File: config.mk
export PLATFORM = asap7
export DESIGN_NAME = dice_roll_ctrl_flat
export DESIGN_NICKNAME = d
export VERILOG_FILES = /design/src/rtl/clue_pkg.sv /design/src/rtl/dice_roll_ctrl_if.sv /design/src/rtl/dice_roll_ctrl_die_filter.sv /design/src/rtl/dice_roll_ctrl.sv /design/src/flat_wrapper.sv
export SDC_FILE = /design/constraint.sdc
export NUM_CORES = 1
export LEC_CHECK = 0
export ABC_CLOCK_PERIOD_IN_PS = 320
export BUFFER_PORTS_ARGS = -buffer_cell BUFx2_ASAP7_75t_R
export CAP_MARGIN = 20
export CORE_MARGIN = 1
export CORE_UTILIZATION = 25
export CORNER = TC
export DETAILED_ROUTE_END_ITERATION = 10
export MAX_ROUTING_LAYER = M5
export PLACE_DENSITY = 0.43
export SETUP_SLACK_MARGIN = 30.0
export SYNTH_ARGS = -nofsm -noshare
export SYNTH_HDL_FRONTEND = slang
export SYNTH_SLANG_ARGS = --single-unit
File: constraint.sdc
# times in ps, capacitances in fF
create_clock -name clk -period 320 [get_ports clk]
set_input_delay 0 -clock clk [delete_from_list [all_inputs] [get_ports clk]]
set_output_delay 0 -clock clk [all_outputs]
set_load 1 [all_outputs]
File: src/rtl/clue_pkg.sv
// Shared types and constants for the Clue dice-roll and turn logic.
package clue_pkg;

  typedef enum logic [1:0] {
    IDLE   = 2'd0,
    SAMPLE = 2'd1,
    READY  = 2'd2,
    DONE   = 2'd3
  } state_t;

  localparam int DIE_MIN = 1;
  localparam int DIE_MAX = 6;
  localparam int ROLL_W  = 4;

endpackage

File: src/rtl/dice_roll_ctrl_if.sv
// Bundle of the dice controller's stimulus inputs and roll/turn outputs.
// Handshake: roll_req is a level request, taken only in IDLE; roll_valid and
// turn_over are single-cycle pulses; move_step/end_turn act only in READY.
interface dice_roll_ctrl_if;
  import clue_pkg::*;

  logic [2:0]        rand_in;
  logic              roll_req;
  logic              move_step;
  logic              end_turn;
  logic [ROLL_W-1:0] die_total;
  logic [ROLL_W-1:0] moves_left;
  logic              roll_valid;
  logic              busy;
  logic              turn_over;
  state_t            state;

  modport master (
    output rand_in, roll_req, move_step, end_turn,
    input  die_total, moves_left, roll_valid, busy, turn_over, state
  );

  modport slave (
    input  rand_in, roll_req, move_step, end_turn,
    output die_total, moves_left, roll_valid, busy, turn_over, state
  );
endinterface

File: src/rtl/dice_roll_ctrl_die_filter.sv
// Combinational die-face filter: accepts 1..6 directly; when forced, folds
// 0 to 1 and 7 to 6 so a stuck random source still yields a legal face.
module die_filter
  import clue_pkg::*;
(
  input  logic [2:0] rand_in,
  input  logic       force_accept,
  output logic       accept,
  output logic [2:0] value
);

  logic in_range;

  // Classify the raw sample and pick the face value to add.
  always_comb begin
    in_range = (rand_in >= 3'(DIE_MIN)) && (rand_in <= 3'(DIE_MAX));
    accept   = in_range || force_accept;
    if (in_range) begin
      value = rand_in;
    end else if (rand_in == 3'd0) begin
      value = 3'(DIE_MIN);
    end else begin
      value = 3'(DIE_MAX);
    end
  end

endmodule

File: src/rtl/dice_roll_ctrl.sv
// Dice roll controller: rejection-samples the rng stream into NUM_DICE legal
// faces, then tracks moves for the turn until exhausted or forfeited.
module dice_roll_ctrl
  import clue_pkg::*;
#(
  parameter int NUM_DICE  = 2,
  parameter int MAX_TRIES = 4
) (
  input  logic               clk,
  input  logic               reset,
  dice_roll_ctrl_if.slave    bus
);

  localparam logic [2:0] TRY_LAST  = 3'(MAX_TRIES - 1);
  localparam logic [1:0] DICE_LAST = 2'(NUM_DICE);

  state_t            state_q, state_n;
  logic [ROLL_W-1:0] acc_q, acc_n;
  logic [1:0]        dice_q, dice_n;
  logic [2:0]        tries_q, tries_n;
  logic [ROLL_W-1:0] total_q, total_n;
  logic [ROLL_W-1:0] moves_q, moves_n;
  logic              valid_q, valid_n;

  logic              force_accept;
  logic              accept;
  logic [2:0]        value;
  logic [ROLL_W-1:0] sum;

  assign force_accept = (tries_q == TRY_LAST);

  die_filter u_die_filter (
    .rand_in      (bus.rand_in),
    .force_accept (force_accept),
    .accept       (accept),
    .value        (value)
  );

  assign sum = acc_q + {1'b0, value};

  // State and datapath registers; reset discards any roll in progress.
  always_ff @(posedge clk) begin
    if (reset) begin
      state_q <= IDLE;
      acc_q   <= '0;
      dice_q  <= '0;
      tries_q <= '0;
      total_q <= '0;
      moves_q <= '0;
      valid_q <= 1'b0;
    end else begin
      state_q <= state_n;
      acc_q   <= acc_n;
      dice_q  <= dice_n;
      tries_q <= tries_n;
      total_q <= total_n;
      moves_q <= moves_n;
      valid_q <= valid_n;
    end
  end

  // Next-state and datapath update for the roll -> move -> turn-over sequence.
  always_comb begin
    state_n = state_q;
    acc_n   = acc_q;
    dice_n  = dice_q;
    tries_n = tries_q;
    total_n = total_q;
    moves_n = moves_q;
    valid_n = 1'b0;
    unique case (state_q)
      IDLE: begin
        if (bus.roll_req) begin
          state_n = SAMPLE;
          acc_n   = '0;
          dice_n  = '0;
          tries_n = '0;
        end
      end
      SAMPLE: begin
        if (accept) begin
          acc_n   = sum;
          dice_n  = dice_q + 2'd1;
          tries_n = '0;
          if (dice_q + 2'd1 == DICE_LAST) begin
            state_n = READY;
            total_n = sum;
            moves_n = sum;
            valid_n = 1'b1;
          end
        end else begin
          tries_n = tries_q + 3'd1;
        end
      end
      READY: begin
        if (bus.end_turn) begin
          moves_n = '0;
          state_n = DONE;
        end else if (bus.move_step) begin
          if (moves_q > 4'd1) begin
            moves_n = moves_q - 4'd1;
          end else begin
            moves_n = '0;
            state_n = DONE;
          end
        end
      end
      DONE: begin
        state_n = IDLE;
      end
      default: state_n = IDLE;
    endcase
  end

  assign bus.die_total  = total_q;
  assign bus.moves_left = moves_q;
  assign bus.roll_valid = valid_q;
  assign bus.busy       = (state_q != IDLE);
  assign bus.turn_over  = (state_q == DONE);
  assign bus.state      = state_q;

endmodule

File: src/flat_wrapper.sv
// flat-port wrapper written by rule: the top's interface ports become plain ports
module dice_roll_ctrl_flat import clue_pkg::*;
#(
  parameter int NUM_DICE  = 2,
  parameter int MAX_TRIES = 4
)
  (clk, reset, bus_rand_in, bus_roll_req, bus_move_step, bus_end_turn, bus_die_total, bus_moves_left, bus_roll_valid, bus_busy, bus_turn_over, bus_state);
  dice_roll_ctrl_if bus_i ();
  input  logic clk;
  input  logic reset;
  input wire logic [$bits(bus_i.rand_in)-1:0] bus_rand_in;
  input wire logic [$bits(bus_i.roll_req)-1:0] bus_roll_req;
  input wire logic [$bits(bus_i.move_step)-1:0] bus_move_step;
  input wire logic [$bits(bus_i.end_turn)-1:0] bus_end_turn;
  output wire logic [$bits(bus_i.die_total)-1:0] bus_die_total;
  output wire logic [$bits(bus_i.moves_left)-1:0] bus_moves_left;
  output wire logic [$bits(bus_i.roll_valid)-1:0] bus_roll_valid;
  output wire logic [$bits(bus_i.busy)-1:0] bus_busy;
  output wire logic [$bits(bus_i.turn_over)-1:0] bus_turn_over;
  output wire logic [$bits(bus_i.state)-1:0] bus_state;
  assign bus_i.rand_in = bus_rand_in;
  assign bus_i.roll_req = bus_roll_req;
  assign bus_i.move_step = bus_move_step;
  assign bus_i.end_turn = bus_end_turn;
  assign bus_die_total = bus_i.die_total;
  assign bus_moves_left = bus_i.moves_left;
  assign bus_roll_valid = bus_i.roll_valid;
  assign bus_busy = bus_i.busy;
  assign bus_turn_over = bus_i.turn_over;
  assign bus_state = bus_i.state;
  dice_roll_ctrl #(.NUM_DICE(NUM_DICE), .MAX_TRIES(MAX_TRIES)) u_core (.clk(clk), .reset(reset), .bus(bus_i));
endmodule
* Word-level counts from Yosys, hierarchy flattened
Index checks and enable logic that the tools add are counted.
** Operators by class
- Add/sub/neg operators :: 4
- Magnitude comparators :: 3
- Equality and inequality tests :: 10
- Multiplexer cells :: 25
- Bitwise operators :: 2
- Reduce and logical (&&, ||, !) cells :: 13
** Operators with widths (count)
- two-way mux 4 bit :: 7
- two-way mux 2 bit :: 8
- one-hot mux 4 bit (2 select lines) :: 2
- two-way mux 3 bit :: 4
- one-hot mux 2 bit (4 select lines) :: 1
- == test 2 bit, second input constant :: 3
- != test 3 bit, second input constant :: 2
- one-hot mux 3 bit (2 select lines) :: 1
- AND reduction 3 bit :: 2
- nonzero test 2 bit :: 3
- AND reduction 5 bit :: 1
- adder 4 x 3 -> 4 bit :: 1
- greater-than comparator 4 x 1 -> 1 bit, second input constant :: 1
- != test 2 x 1 -> 1 bit, second input constant :: 2
- one-hot mux 2 bit (2 select lines) :: 1
- AND reduction 4 bit :: 1
- subtractor 4 x 1 -> 4 bit, second input constant :: 1
- adder 3 x 1 -> 3 bit, second input constant :: 1
- == test 3 x 2 -> 1 bit, second input constant :: 1
- >= comparator 3 x 1 -> 1 bit, second input constant :: 1
- less-or-equal comparator 3 bit, second input constant :: 1
- zero test 3 bit :: 1
- OR reduction 3 bit :: 1
- adder 2 x 1 -> 2 bit, second input constant :: 1
- other kinds (8) :: 9
** Word-level totals
- Register bits after elaboration :: 20
- Output and inout port bits :: 13
- Word-level logic and storage cells :: 64

* Logic depth before layout (Yosys ltp)
Gate-level depths: netlist of run 1.
- Depth after elaboration :: 7
- Mapped depth :: 9
- Mapped depth without buffers :: 9

* Hierarchy
From an unflattened synthesis of run 1, not the netlist that was laid out.
** Unflattened totals
- Cells, all modules :: 145
- Area, all modules :: 18.502 sq um
** Modules (own cells, without submodules)
- dice_roll_ctrl :: instances 1, cells each 137, area an instance 17.773 sq um
- die_filter :: instances 1, cells each 8, area an instance 0.729 sq um

* Least setup slack after synthesis of run 1
OpenSTA, ideal clock, no wires.
- Path type :: register -> register
- From :: register u_core.acc_q[0]
- To :: register u_core.moves_q[2], in the netlist u_core.bus.moves_left[2]
- Setup time :: 6.5 ps
- Arrival time :: 265.1 ps
- Data required time :: 313.5 ps
- Setup slack :: 48.3 ps
- Stages on the path, launching flop included :: 8
- Buffers on the path :: 0
- Path through :: DFFHQNx1 > OR2x2 > FAx1 > XNOR2x2 > XNOR2x2 > NOR2x1 > AO21x1 > AO32x2
** On the way
- Cells in the longest elaborated chain, start to end :: 4
** RTL lines
- from (decl) :: line dice_roll_ctrl.sv:18 : logic [ROLL_W-1:0] acc_q, acc_n;
- from (signal assigned) :: line dice_roll_ctrl.sv:53 : acc_q <= acc_n;
- adder 4 x 3 -> 4 bit :: line dice_roll_ctrl.sv:39 : assign sum = acc_q + {1'b0, value};
- two-way mux 4 bit :: line dice_roll_ctrl.sv:85 : if (dice_q + 2'd1 == DICE_LAST) begin
- two-way mux 4 bit :: line dice_roll_ctrl.sv:81 : if (accept) begin
- one-hot mux 4 bit (2 select lines) :: line dice_roll_ctrl.sv:71 : unique case (state_q)
- to (signal assigned) :: line dice_roll_ctrl.sv:57 : moves_q <= moves_n;
- to (decl) :: line dice_roll_ctrl.sv:22 : logic [ROLL_W-1:0] moves_q, moves_n;
Every way passes these cells. The select of a mux whose other input is x is not followed.
A chain may end at the register's enable or synchronous reset.

* Worst setup path in the final report of run 1
- From :: register u_core.state_q[0], in the netlist u_core.bus.state[0]
- To :: output bus_turn_over
** On the way
- Cells in the longest elaborated chain, start to end :: 1
** RTL lines
- from (decl) :: line dice_roll_ctrl.sv:17 : state_t state_q, state_n;
- from (signal assigned) :: line dice_roll_ctrl.sv:52 : state_q <= state_n;
- == test 2 bit :: line dice_roll_ctrl.sv:119 : assign bus.turn_over = (state_q == DONE);
- to (decl) :: line flat_wrapper.sv:19 : output wire logic [$bits(bus_i.turn_over)-1:0] bus_turn_over;
Every way passes these cells.

==> results of run 1 <==
-- cell type report --
cell class	count	area, um^2	share of cell area, %
multi-input cells	100	11.2	49.6
repair buffers	31	2.38	10.6
inverters	23	1.04	4.60
clock buffers	3	0.219	0.971
well taps	62	1.81	8.03
flip-flops and latches	20	5.85	26.0
clock inverters	1	0.0729	0.324
-- registers in the layout, summed over array words and instances, names as in the netlist --
register,cells
u_core.acc_q,4
u_core.bus.die_total,4
u_core.dice_q,2
u_core.bus.moves_left,4
u_core.bus.roll_valid,1
u_core.tries_q,3
u_core.bus.state,2
-- synth_stat cells --
master | n | area share, %
INVx1 | 22 | 5.1
DFFHQNx1 | 20 | 31
NAND2x1 | 13 | 6.1
AND2x2 | 9 | 4.2
AO21x1 | 8 | 3.7
OA21x2 | 8 | 4.4
AND3x1 | 7 | 3.3
NOR2x1 | 6 | 2.8
OA211x2 | 5 | 3.1
AO32x1 | 4 | 2.5
BUFx2 | 4 | 1.6
OAI22x1 | 4 | 3.1
AOI211x1 | 3 | 2.8
AOI21x1 | 3 | 1.9
OR3x1 | 3 | 1.4
OR4x1 | 3 | 1.6
XNOR2x2 | 3 | 2.6
AND4x2 | 2 | 1.2
AO211x2 | 2 | 2.5
AO22x2 | 2 | 1.6
AO32x2 | 2 | 1.4
BUFx6f | 2 | 1.6
NAND3x1 | 2 | 1.7
NOR3x1 | 2 | 1.7
OAI21x1 | 2 | 1.2
OR2x2 | 2 | 0.94
AND4x1 | 1 | 0.55
AO22x1 | 1 | 0.70
BUFx3 | 1 | 0.47
FAx1 | 1 | 1.1
INVx3 | 1 | 0.39
MAJx3 | 1 | 0.78
NAND2x2 | 1 | 0.78
-- routing by layer --
metal	wire length [um]	global-route usage [%]	up-vias
M3	185	8.64	70
M4	28	1.37	17
M2	146	8.90	764
M5	20	1.61	0
M6	0	-	0
M1	-	-	573
M7	0	-	-
-- where the power goes --
part	switching (mW)	leakage, nW	total (mW)	internal [mW]
logic	0.0441	15.2	0.0874	0.0433
clock network	0.0252	0.281	0.0363	0.0111
registers	0.00645	4.46	0.0905	0.0841
-- cells by family (layout without fill, tap and decap cells) --
group,after synthesis,in the layout,synth area share [%]
and+or+nand+nor,51,51,26.3
AOI/OAI and AO/OA,44,44,28.9
buffers and inverters,30,58,9.12
DFF,20,20,31.2
xor gates and xnor gates,3,3,2.57
adders and majority gates,2,2,1.87
-- stage by stage --
stage	instance area (um^2)	cells	worst slack (ps)
after floorplan	18.7	150	48.3
after global placement	21.5	227	45.6
after detailed placement	21.5	227	43.6
after CTS	22.4	238	30.1
after global routing	22.5	240	30.7
final	22.5	240	38.8
-- worst paths after layout --
kind | from | slack, ps | to
max | u_core.bus.state[0]$_SDFFE_PP0P_ | 39 | bus_turn_over
min | bus_roll_req | 8 | u_core.tries_q[0]$_SDFFE_PP0P_
max reg2reg | u_core.acc_q[0]$_SDFFE_PP0P_ | 62 | u_core.bus.moves_left[2]$_SDFFE_PP0P_
min reg2reg | u_core.tries_q[2]$_SDFFE_PP0P_ | 56 | u_core.tries_q[2]$_SDFFE_PP0P_
-- worst max-delay path, cell delays in order (launching register included) --
cell and delay, ps:
DFFHQNx1 65, BUFx3 32, AND2x2 30, AO32x1 38, OR4x1 40, INVx1 9, BUFx2 18
-- what timing repair did --
item                       in CTS  in global routing
pin swaps                       0                  1
hold endpoints to repair        7                  0
hold buffers                    3                  0
setup buffers                   4                  2
resized for setup               1                  0
setup endpoints to repair       1                  1
==> results.json, run 1 <==
{
  "status": "completed",
  "grt-ovfl-total": 0,
  "synth_cell_types": 33,
  "grt_pass1_wl_um": 610,
  "core_area_um2": 71.9,
  "num_io_pins": 21,
  "cts_sinks": 20,
  "drive_gt1_share_pct": 41.6,
  "fp.dieW_um": 10.7,
  "synth.yosys.warnings": 1,
  "cts_tree": "done",
  "dr_total_vias": 1424,
  "netlist_area_um2": 18.7,
  "routed_wl_um": 381,
  "arrival_ps": 281,
  "tns_ps": 0,
  "final_net_count": 188,
  "power_density_nw_per_um2": 9510,
  "rows": 31,
  "cap_violations": 0,
  "worstPathRequired_ps": 320,
  "dr.first_iter.drc_count": 17,
  "syn_inst": 150,
  "start_util_pct": 26.0,
  "slew-limit-headroom_pct": 69.5,
  "fin_skew_ps": 4.68,
  "ys_seq_area_share_pct": 31.2,
  "insertedDiodeCount": 0,
  "clk_pin_slew_ps": 37,
  "ctsRootBufferMaster": "BUFx2",
  "viasPerCell": 5.93,
  "startpoint_type": "register",
  "total_power_mw": 0.214,
  "synth-seq-cells": 20,
  "hold_path_depth": 4,
  "crit_fanout": 7,
  "fin_hold_ws_ps": 8.32,
  "finalCriticalPeriod_ps": 281,
  "grt_usage_pct": 5.50,
  "layout_common_cells": "BUFx2, INVx1, DFFHQNx1",
  "clock_latency_ps": 49,
  "place_congestion": 0.581,
  "grt_pass1_vias": 1331,
  "finish.utilization_pct": 31.3,
  "final_common_cell": "BUFx2",
  "rsz0062_at_grt": "false",
  "dieArea_um2": 113,
  "wl_per_cell_um": 1.59,
  "ant_nets": 0,
  "worstMarginPinSlew_ps": 97.7,
  "avgSynthCellArea_um2": 0.125,
  "chipHeight_um": 10.7,
  "syn_nets": 159,
  "drc": 0,
  "crit_path_end_kind": "primary output",
  "first_pass_iters": 4,
  "fillerInstances": 349,
  "htreeDepth": 1,
  "p_leak_nw": 19.9,
  "dp_hpwl_um": 299,
  "max_freq_ghz": 3.56,
  "finalHoldViolCount": 0,
  "path_class": "reg -> out",
  "rr_worst_depth": 7,
  "vdd_drop_max_mv": 1.57,
  "finalMaxSlewViolations": 0,
  "cts_made_buffers": 3,
  "clock_path_buffers": 2,
  "io_buffers": 20,
  "grt_max_degree": 17,
  "hp-class": "in -> reg",
  "finalCritPeriodShare_pct": 87.9,
  "setup_viol": 0,
  "areaGrowthSynthToFinish_pct": 20.4
}
Power figures use the tool's default switching activity.
==> inputs of run 2 (changes only) <==
- GPL_TIMING_DRIVEN: default -> 0
==> run 2 against run 1 <==
- sequential power shrank 1%
- wire length shrank 0.79%
- count of clock-buffer cells in the layout is the same
- register-to-register slack lost 15 ps
- clock power is essentially flat
- die area is the same
- largest power group unchanged
- highest routed layer unchanged
==> results.json, run 2 (synthesis gave the netlist of run 1 again) <==
{
  "status": "completed",
  "dr.first_iter.drc_count": 39,
  "viasPerCell": 5.98,
  "rows": 31,
  "num_io_pins": 21,
  "grt-ovfl-total": 0,
  "chipHeight_um": 10.7,
  "vdd_drop_max_mv": 1.91,
  "finalInstanceArea_um2": 22.7,
  "finish.utilization_pct": 31.5,
  "fp.dieW_um": 10.7,
  "r2r_setup_slack_ps": 47,
  "power_density_nw_per_um2": 9340,
  "cts_made_buffers": 3,
  "ant_nets": 0,
  "wl_m2_um": 153,
  "insertedDiodeCount": 0,
  "m4_length_um": 23,
  "timing.rr.start": "u_core.acc_q[0]$_SDFFE_PP0P_",
  "rsz0062_at_grt": "true",
  "hold_path_depth": 4,
  "dp_hpwl_um": 300,
  "grt_pass1_wl_um": 615,
  "worstPathRequired_ps": 320,
  "finalCriticalPeriod_ps": 279,
  "hp-class": "in -> reg",
  "first_pass_iters": 2,
  "max_freq_ghz": 3.58,
  "crit_start": "u_core.bus.state[1]$_SDFFE_PP0P_",
  "start_util_pct": 26.0,
  "crit_fanout": 7,
  "final_common_cell": "BUFx2",
  "tns_ps": 0,
  "rr_worst_depth": 7,
  "cap_violations": 0,
  "setup_viol": 0,
  "io_buffers": 18,
  "p_leak_nw": 20.3,
  "dieArea_um2": 113,
  "areaGrowthSynthToFinish_pct": 21.2,
  "grt_max_degree": 13,
  "clk_pin_slew_ps": 41,
  "clock_latency_ps": 49,
  "clock_path_buffers": 2,
  "dr_total_vias": 1435,
  "total_power_mw": 0.212,
  "grt_pass1_vias": 1333,
  "finalCritPeriodShare_pct": 87.3,
  "final_net_count": 188,
  "cts_tree": "done",
  "wl_per_cell_um": 1.58,
  "arrival_ps": 279,
  "cts_sinks": 20,
  "place_congestion": 0.558,
  "path_class": "reg -> out",
  "wl_m3_um": 185,
  "postPlaceCellArea_um2": 21.8,
  "layout_common_cells": "BUFx2, INVx1, DFFHQNx1",
  "startpoint_type": "register",
  "finalHoldViolCount": 0,
  "finalMaxSlewViolations": 0,
  "crit_path_end_kind": "primary output",
  "htreeDepth": 1,
  "slew-limit-headroom_pct": 71.9,
  "ctsRootBufferMaster": "BUFx2",
  "r2r_end": "u_core.bus.moves_left[2]$_SDFFE_PP0P_",
  "grt_usage_pct": 5.54,
  "routed_wl_um": 378,
  "fin_skew_ps": 5.67,
  "whs_endpoint": "u_core.tries_q[0]$_SDFFE_PP0P_",
  "drive_gt1_share_pct": 41.0,
  "min_from": "bus_roll_req",
  "top_layer_used": "M5",
  "fillerInstances": 361,
  "drc": 0,
  "fin_hold_ws_ps": 9.32,
  "worstMarginPinSlew_ps": 89.8,
  "core_area_um2": 71.9
}
==> run 2: cell types whose count changed in the layout (fill, tap and decap cells not counted) <==
cell,previous run,this run
BUFx2,26,27
BUFx3,8,4
BUFx6f,0,3
DFFHQNx1,19,20
DFFHQNx2,1,0
==> run 2: worst max path at each step <==
stage | slack, ps | endpoint | cells after the start
6_report | 41 | bus_turn_over | 7
5_1_grt | 30 | bus_turn_over | 7
4_1_cts | 34 | u_core.bus.moves_left[2]$_SDFFE_PP0P_ | 7
3_5_place_dp | 35 | u_core.bus.moves_left[2]$_SDFFE_PP0P_ | 7
3_3_place_gp | 37 | u_core.bus.moves_left[2]$_SDFFE_PP0P_ | 7
2_1_floorplan | 48 | u_core.bus.moves_left[2]$_SDFFE_PP0P_ | 7
==> run 2: area by class of cell <==
class	count	area, um^2	share of cell area (%)
Multi-Input combinational cell	100	11.2	49.3
Sequential cell	20	5.83	25.7
Tap cell	62	1.81	7.97
Timing Repair Buffer	24	1.79	7.91
Inverter	23	1.04	4.57
Buffer	7	0.744	3.28
Clock buffer	3	0.219	0.965
Clock inverter	1	0.0729	0.322
==> run 2: repair_timing <==
item / CTS / global route
hold buffers: 3 / 0
pin swaps: 1 / 0
gates resized for setup: 0 / 2
endpoints found under the hold margin: 7 / 0
setup buffers: 1 / 2
gates cloned: 0 / 0
setup endpoints to repair: 1 / 2
==> run 2: power by group <==
| group | internal (mW) | switching [mW] |
|---|---|---|
| logic | 0.0410 | 0.0450 |
| registers | 0.0840 | 0.00526 |
| clock network | 0.0111 | 0.0255 |
==> run 2: per-stage QoR <==
step | setup slack [ps] | instances
2_1_floorplan | 48.3 | 150
3_3_place_gp | 37.3 | 230
3_5_place_dp | 35.5 | 230
4_1_cts | 34.0 | 238
5_1_grt | 29.7 | 240
6_report | 40.6 | 240
==> run 2: metal layers <==
| layer | global-route usage (%) | vias to the layer above |
|---|---|---|
| M1 | - | 573 |
| M3 | 8.64 | 61 |
| M4 | 1.59 | 15 |
| M7 | - | - |
| M6 | - | 0 |
| M5 | 1.39 | 0 |
| M2 | 9.06 | 786 |
==> run 2: worst max-delay path, cell delays in order (launching register included) <==
cell and delay [ps]:
DFFHQNx1 61, BUFx6f 23, INVx3 13, AND2x2 29
AO32x1 36, OR4x1 39, INVx1 9, BUFx2 18
==> inputs of run 3 (changes only) <==
- ABC_AREA: default -> 1
- HOLD_SLACK_MARGIN: default -> 6.0
==> run 3 against run 2 <==
- non-clock buffer count is 3 lower
- combinational power grew to 2.5 times the previous value
- worst setup slack better by 10 ps
- sequential share of layout area is 1.8 points lower
- utilization is 1.0 points lower
- register-to-register slack better by 4 ps
- worst hold slack hardly changed
- synthesized area is 9.2% higher
- synthesized cell count is 11% higher
- clock power is 9.9% higher
- fmax is 3.9% higher
==> results.json, run 3 <==
{
  "finalInstanceArea_um2": 24.4,
  "syn_nets": 176,
  "m4_length_um": 8,
  "startpoint_type": "register",
  "synth_comb_area_leader": "simple AND/OR/NAND/NOR gates",
  "rows": 33,
  "fp.dieW_um": 11.0,
  "fin_skew_ps": 3.32,
  "htreeDepth": 1,
  "hp-class": "in -> reg",
  "grt_pass1_wl_um": 591,
  "seqCellArea_um2": 5.83,
  "rsz0062_at_grt": "false",
  "cts_sinks": 20,
  "tns_ps": 0,
  "routed_wl_um": 359,
  "status": "completed",
  "synth_xor_xnor_area_share_pct": 4.71,
  "cts_resized": 0,
  "multiInputGateArea_um2": 12.1,
  "netlist_area_um2": 20.4,
  "grt-ovfl-total": 0,
  "combPwrFrac_pct": 59.2,
  "dp.cells": 251,
  "switching_share_pct": 45.1,
  "power_density_nw_per_um2": 15100,
  "synth_top_cell_by_area": "DFFHQNx1",
  "synthAdderAreaFrac_pct": 0.999,
  "yosys-top-cells-area": "DFFHQNx1, AOI21x1, NAND2x1, INVx1, OAI21x1",
  "num_io_pins": 21,
  "async_flop_share_pct": 0,
  "final_net_count": 204,
  "place_congestion": 0.531,
  "max_freq_ghz": 3.72,
  "finalCriticalPeriod_ps": 269,
  "ys_seq_area_share_pct": 28.6,
  "insertedDiodeCount": 0,
  "first_pass_iters": 3,
  "grt_usage_pct": 5.04,
  "layout_common_cells": "INVx1, BUFx2, NAND2x1, DFFHQNx1, AOI21x1",
  "clk_pin_slew_ps": 37,
  "slew-limit-headroom_pct": 74.8,
  "dr_total_vias": 1294,
  "ys_top_cells_by_count": "INVx1, DFFHQNx1, NAND2x1",
  "intPower_mw": 0.203,
  "crit_path_end_kind": "register",
  "clock_path_buffers": 2,
  "core_area_um2": 79.9,
  "dr.first_iter.drc_count": 6,
  "dieArea_um2": 122,
  "min_from": "reset",
  "fillerInstances": 406,
  "clkPwrFrac_pct": 10.9,
  "clock_latency_ps": 48,
  "final_common_cell": "INVx1",
  "dp_hpwl_um": 299,
  "path_class": "reg -> reg",
  "finalMaxSlewViolations": 0,
  "cap_violations": 0,
  "cts_tree": "done",
  "grt_pass1_vias": 1299,
  "areaGrowthSynthToFinish_pct": 19.3,
  "postPlaceCellArea_um2": 23.7,
  "ant_nets": 0,
  "io_buffers": 18,
  "seqPwrFrac_pct": 30.0,
  "drc": 0,
  "cts_made_buffers": 3,
  "stdcell_count": 260,
  "wl_per_cell_um": 1.38,
  "finalHoldViolCount": 0,
  "synthSimpleGateAreaFrac_pct": 28.2,
  "crit_fanout": 3,
  "synth.yosys.warnings": 1,
  "wl_m2_um": 168,
  "avgSynthCellArea_um2": 0.122,
  "ctsRootBufferMaster": "BUFx2",
  "synth_compound_area_share_pct": 25.2,
  "start_util_pct": 25.6,
  "worstPathRequired_ps": 354,
  "chipHeight_um": 11.0,
  "worstMarginPinSlew_ps": 80.6,
  "timing.rr.start": "u_core.acc_q[0]$_SDFFE_PP0P_",
  "finish.utilization_pct": 30.5,
  "crit_start": "u_core.acc_q[0]$_SDFFE_PP0P_",
  "grt_max_degree": 12,
  "finalCritPeriodShare_pct": 84.1,
  "drive_gt1_share_pct": 34.0,
  "synth-seq-cells": 20,
  "p_switching_mw": 0.166,
  "synth_top_area_share_pct": 28.6,
  "arrival_ps": 303,
  "syn_inst": 167,
  "synth_cell_types": 32,
  "wl_m3_um": 169,
  "vdd_drop_max_mv": 3.37,
  "p_leak_nw": 21.2,
  "total_power_mw": 0.369,
  "setup_viol": 0,
  "viasPerCell": 4.98,
  "synth_most_common_cell": "INVx1",
  "dominantRegCellSynth": "DFFHQNx1"
}
-- run 3: final timing paths --
path,to,slack (ps),cells past startpoint
setup / recovery,u_core.bus.moves_left[1]$_SDFFE_PP0P_,51,7
hold / removal,u_core.bus.die_total[0]$_SDFFE_PP0P_,9,5
setup reg to reg,u_core.bus.moves_left[1]$_SDFFE_PP0P_,51,7
hold reg to reg,u_core.tries_q[2]$_SDFFE_PP0P_,60,2
-- run 3: final cells by class --
| type | count | share of cell area (%) |
|---|---|---|
| multi-input combinational | 107 | 49.6 |
| buffer | 5 | 3.05 |
| clock buffer | 4 | 1.38 |
| inverter | 35 | 7.30 |
| timing repair buffer | 23 | 6.88 |
| tap | 66 | 7.90 |
| sequential | 20 | 23.9 |
-- run 3: critical path, cell delays in order, from the launching register on --
cell and delay (ps):
DFFHQNx1 64, INVx1 24, OAI21x1 24, FAx1 64, INVx1 32, OAI22x1 21, NAND2x1 13, AOI21x1 12
-- run 3: cell families (layout without fill, tap and decap cells) --
family                     after synthesis  after routing
DFF                                     20             20
and+or+nand+nor                         55             55
xor gates and xnor gates                 6              6
adders and majority gates                1              1
buffers and inverters                   40             67
AOI/OAI and AO/OA                       45             45
-- run 3: timing repair --
item | 4_1_cts | 5_1_grt
setup buffers | 0 | 0
setup endpoints to repair | 0 | 0
endpoints found under the hold margin | 18 | 0
hold buffers | 5 | 0
-- run 3: metrics by stage --
stage	hold WS, ps	worst slack [ps]
floorplan	14.7	79.2
global placement	16.3	55.1
detailed placement	16.3	54.1
CTS	7.43	46.9
global route	8.64	33.8
finish	9.28	51.0
-- run 3: power by group through the flow --
| stage | clock network (mW) | registers, mW | logic, mW |
|---|---|---|---|
| after floorplan | 0 | 0.113 | 0.190 |
| after global placement | 0 | 0.114 | 0.221 |
| final | 0.0401 | 0.110 | 0.218 |
| after CTS | 0.0412 | 0.111 | 0.222 |
| after detailed placement | 0 | 0.114 | 0.221 |
| after global routing | 0.0435 | 0.111 | 0.231 |
-- run 3: layer usage --
| layer | part of all wire, % | track usage, % | vias to the layer above |
|---|---|---|---|
| M7 | 0 | - | - |
| M6 | 0 | - | 0 |
| M5 | 3.6 | 1.88 | 0 |
| M4 | 2.2 | 0.624 | 14 |
| M3 | 47 | 7.43 | 26 |
| M2 | 47 | 8.98 | 680 |
| M1 | - | - | 574 |
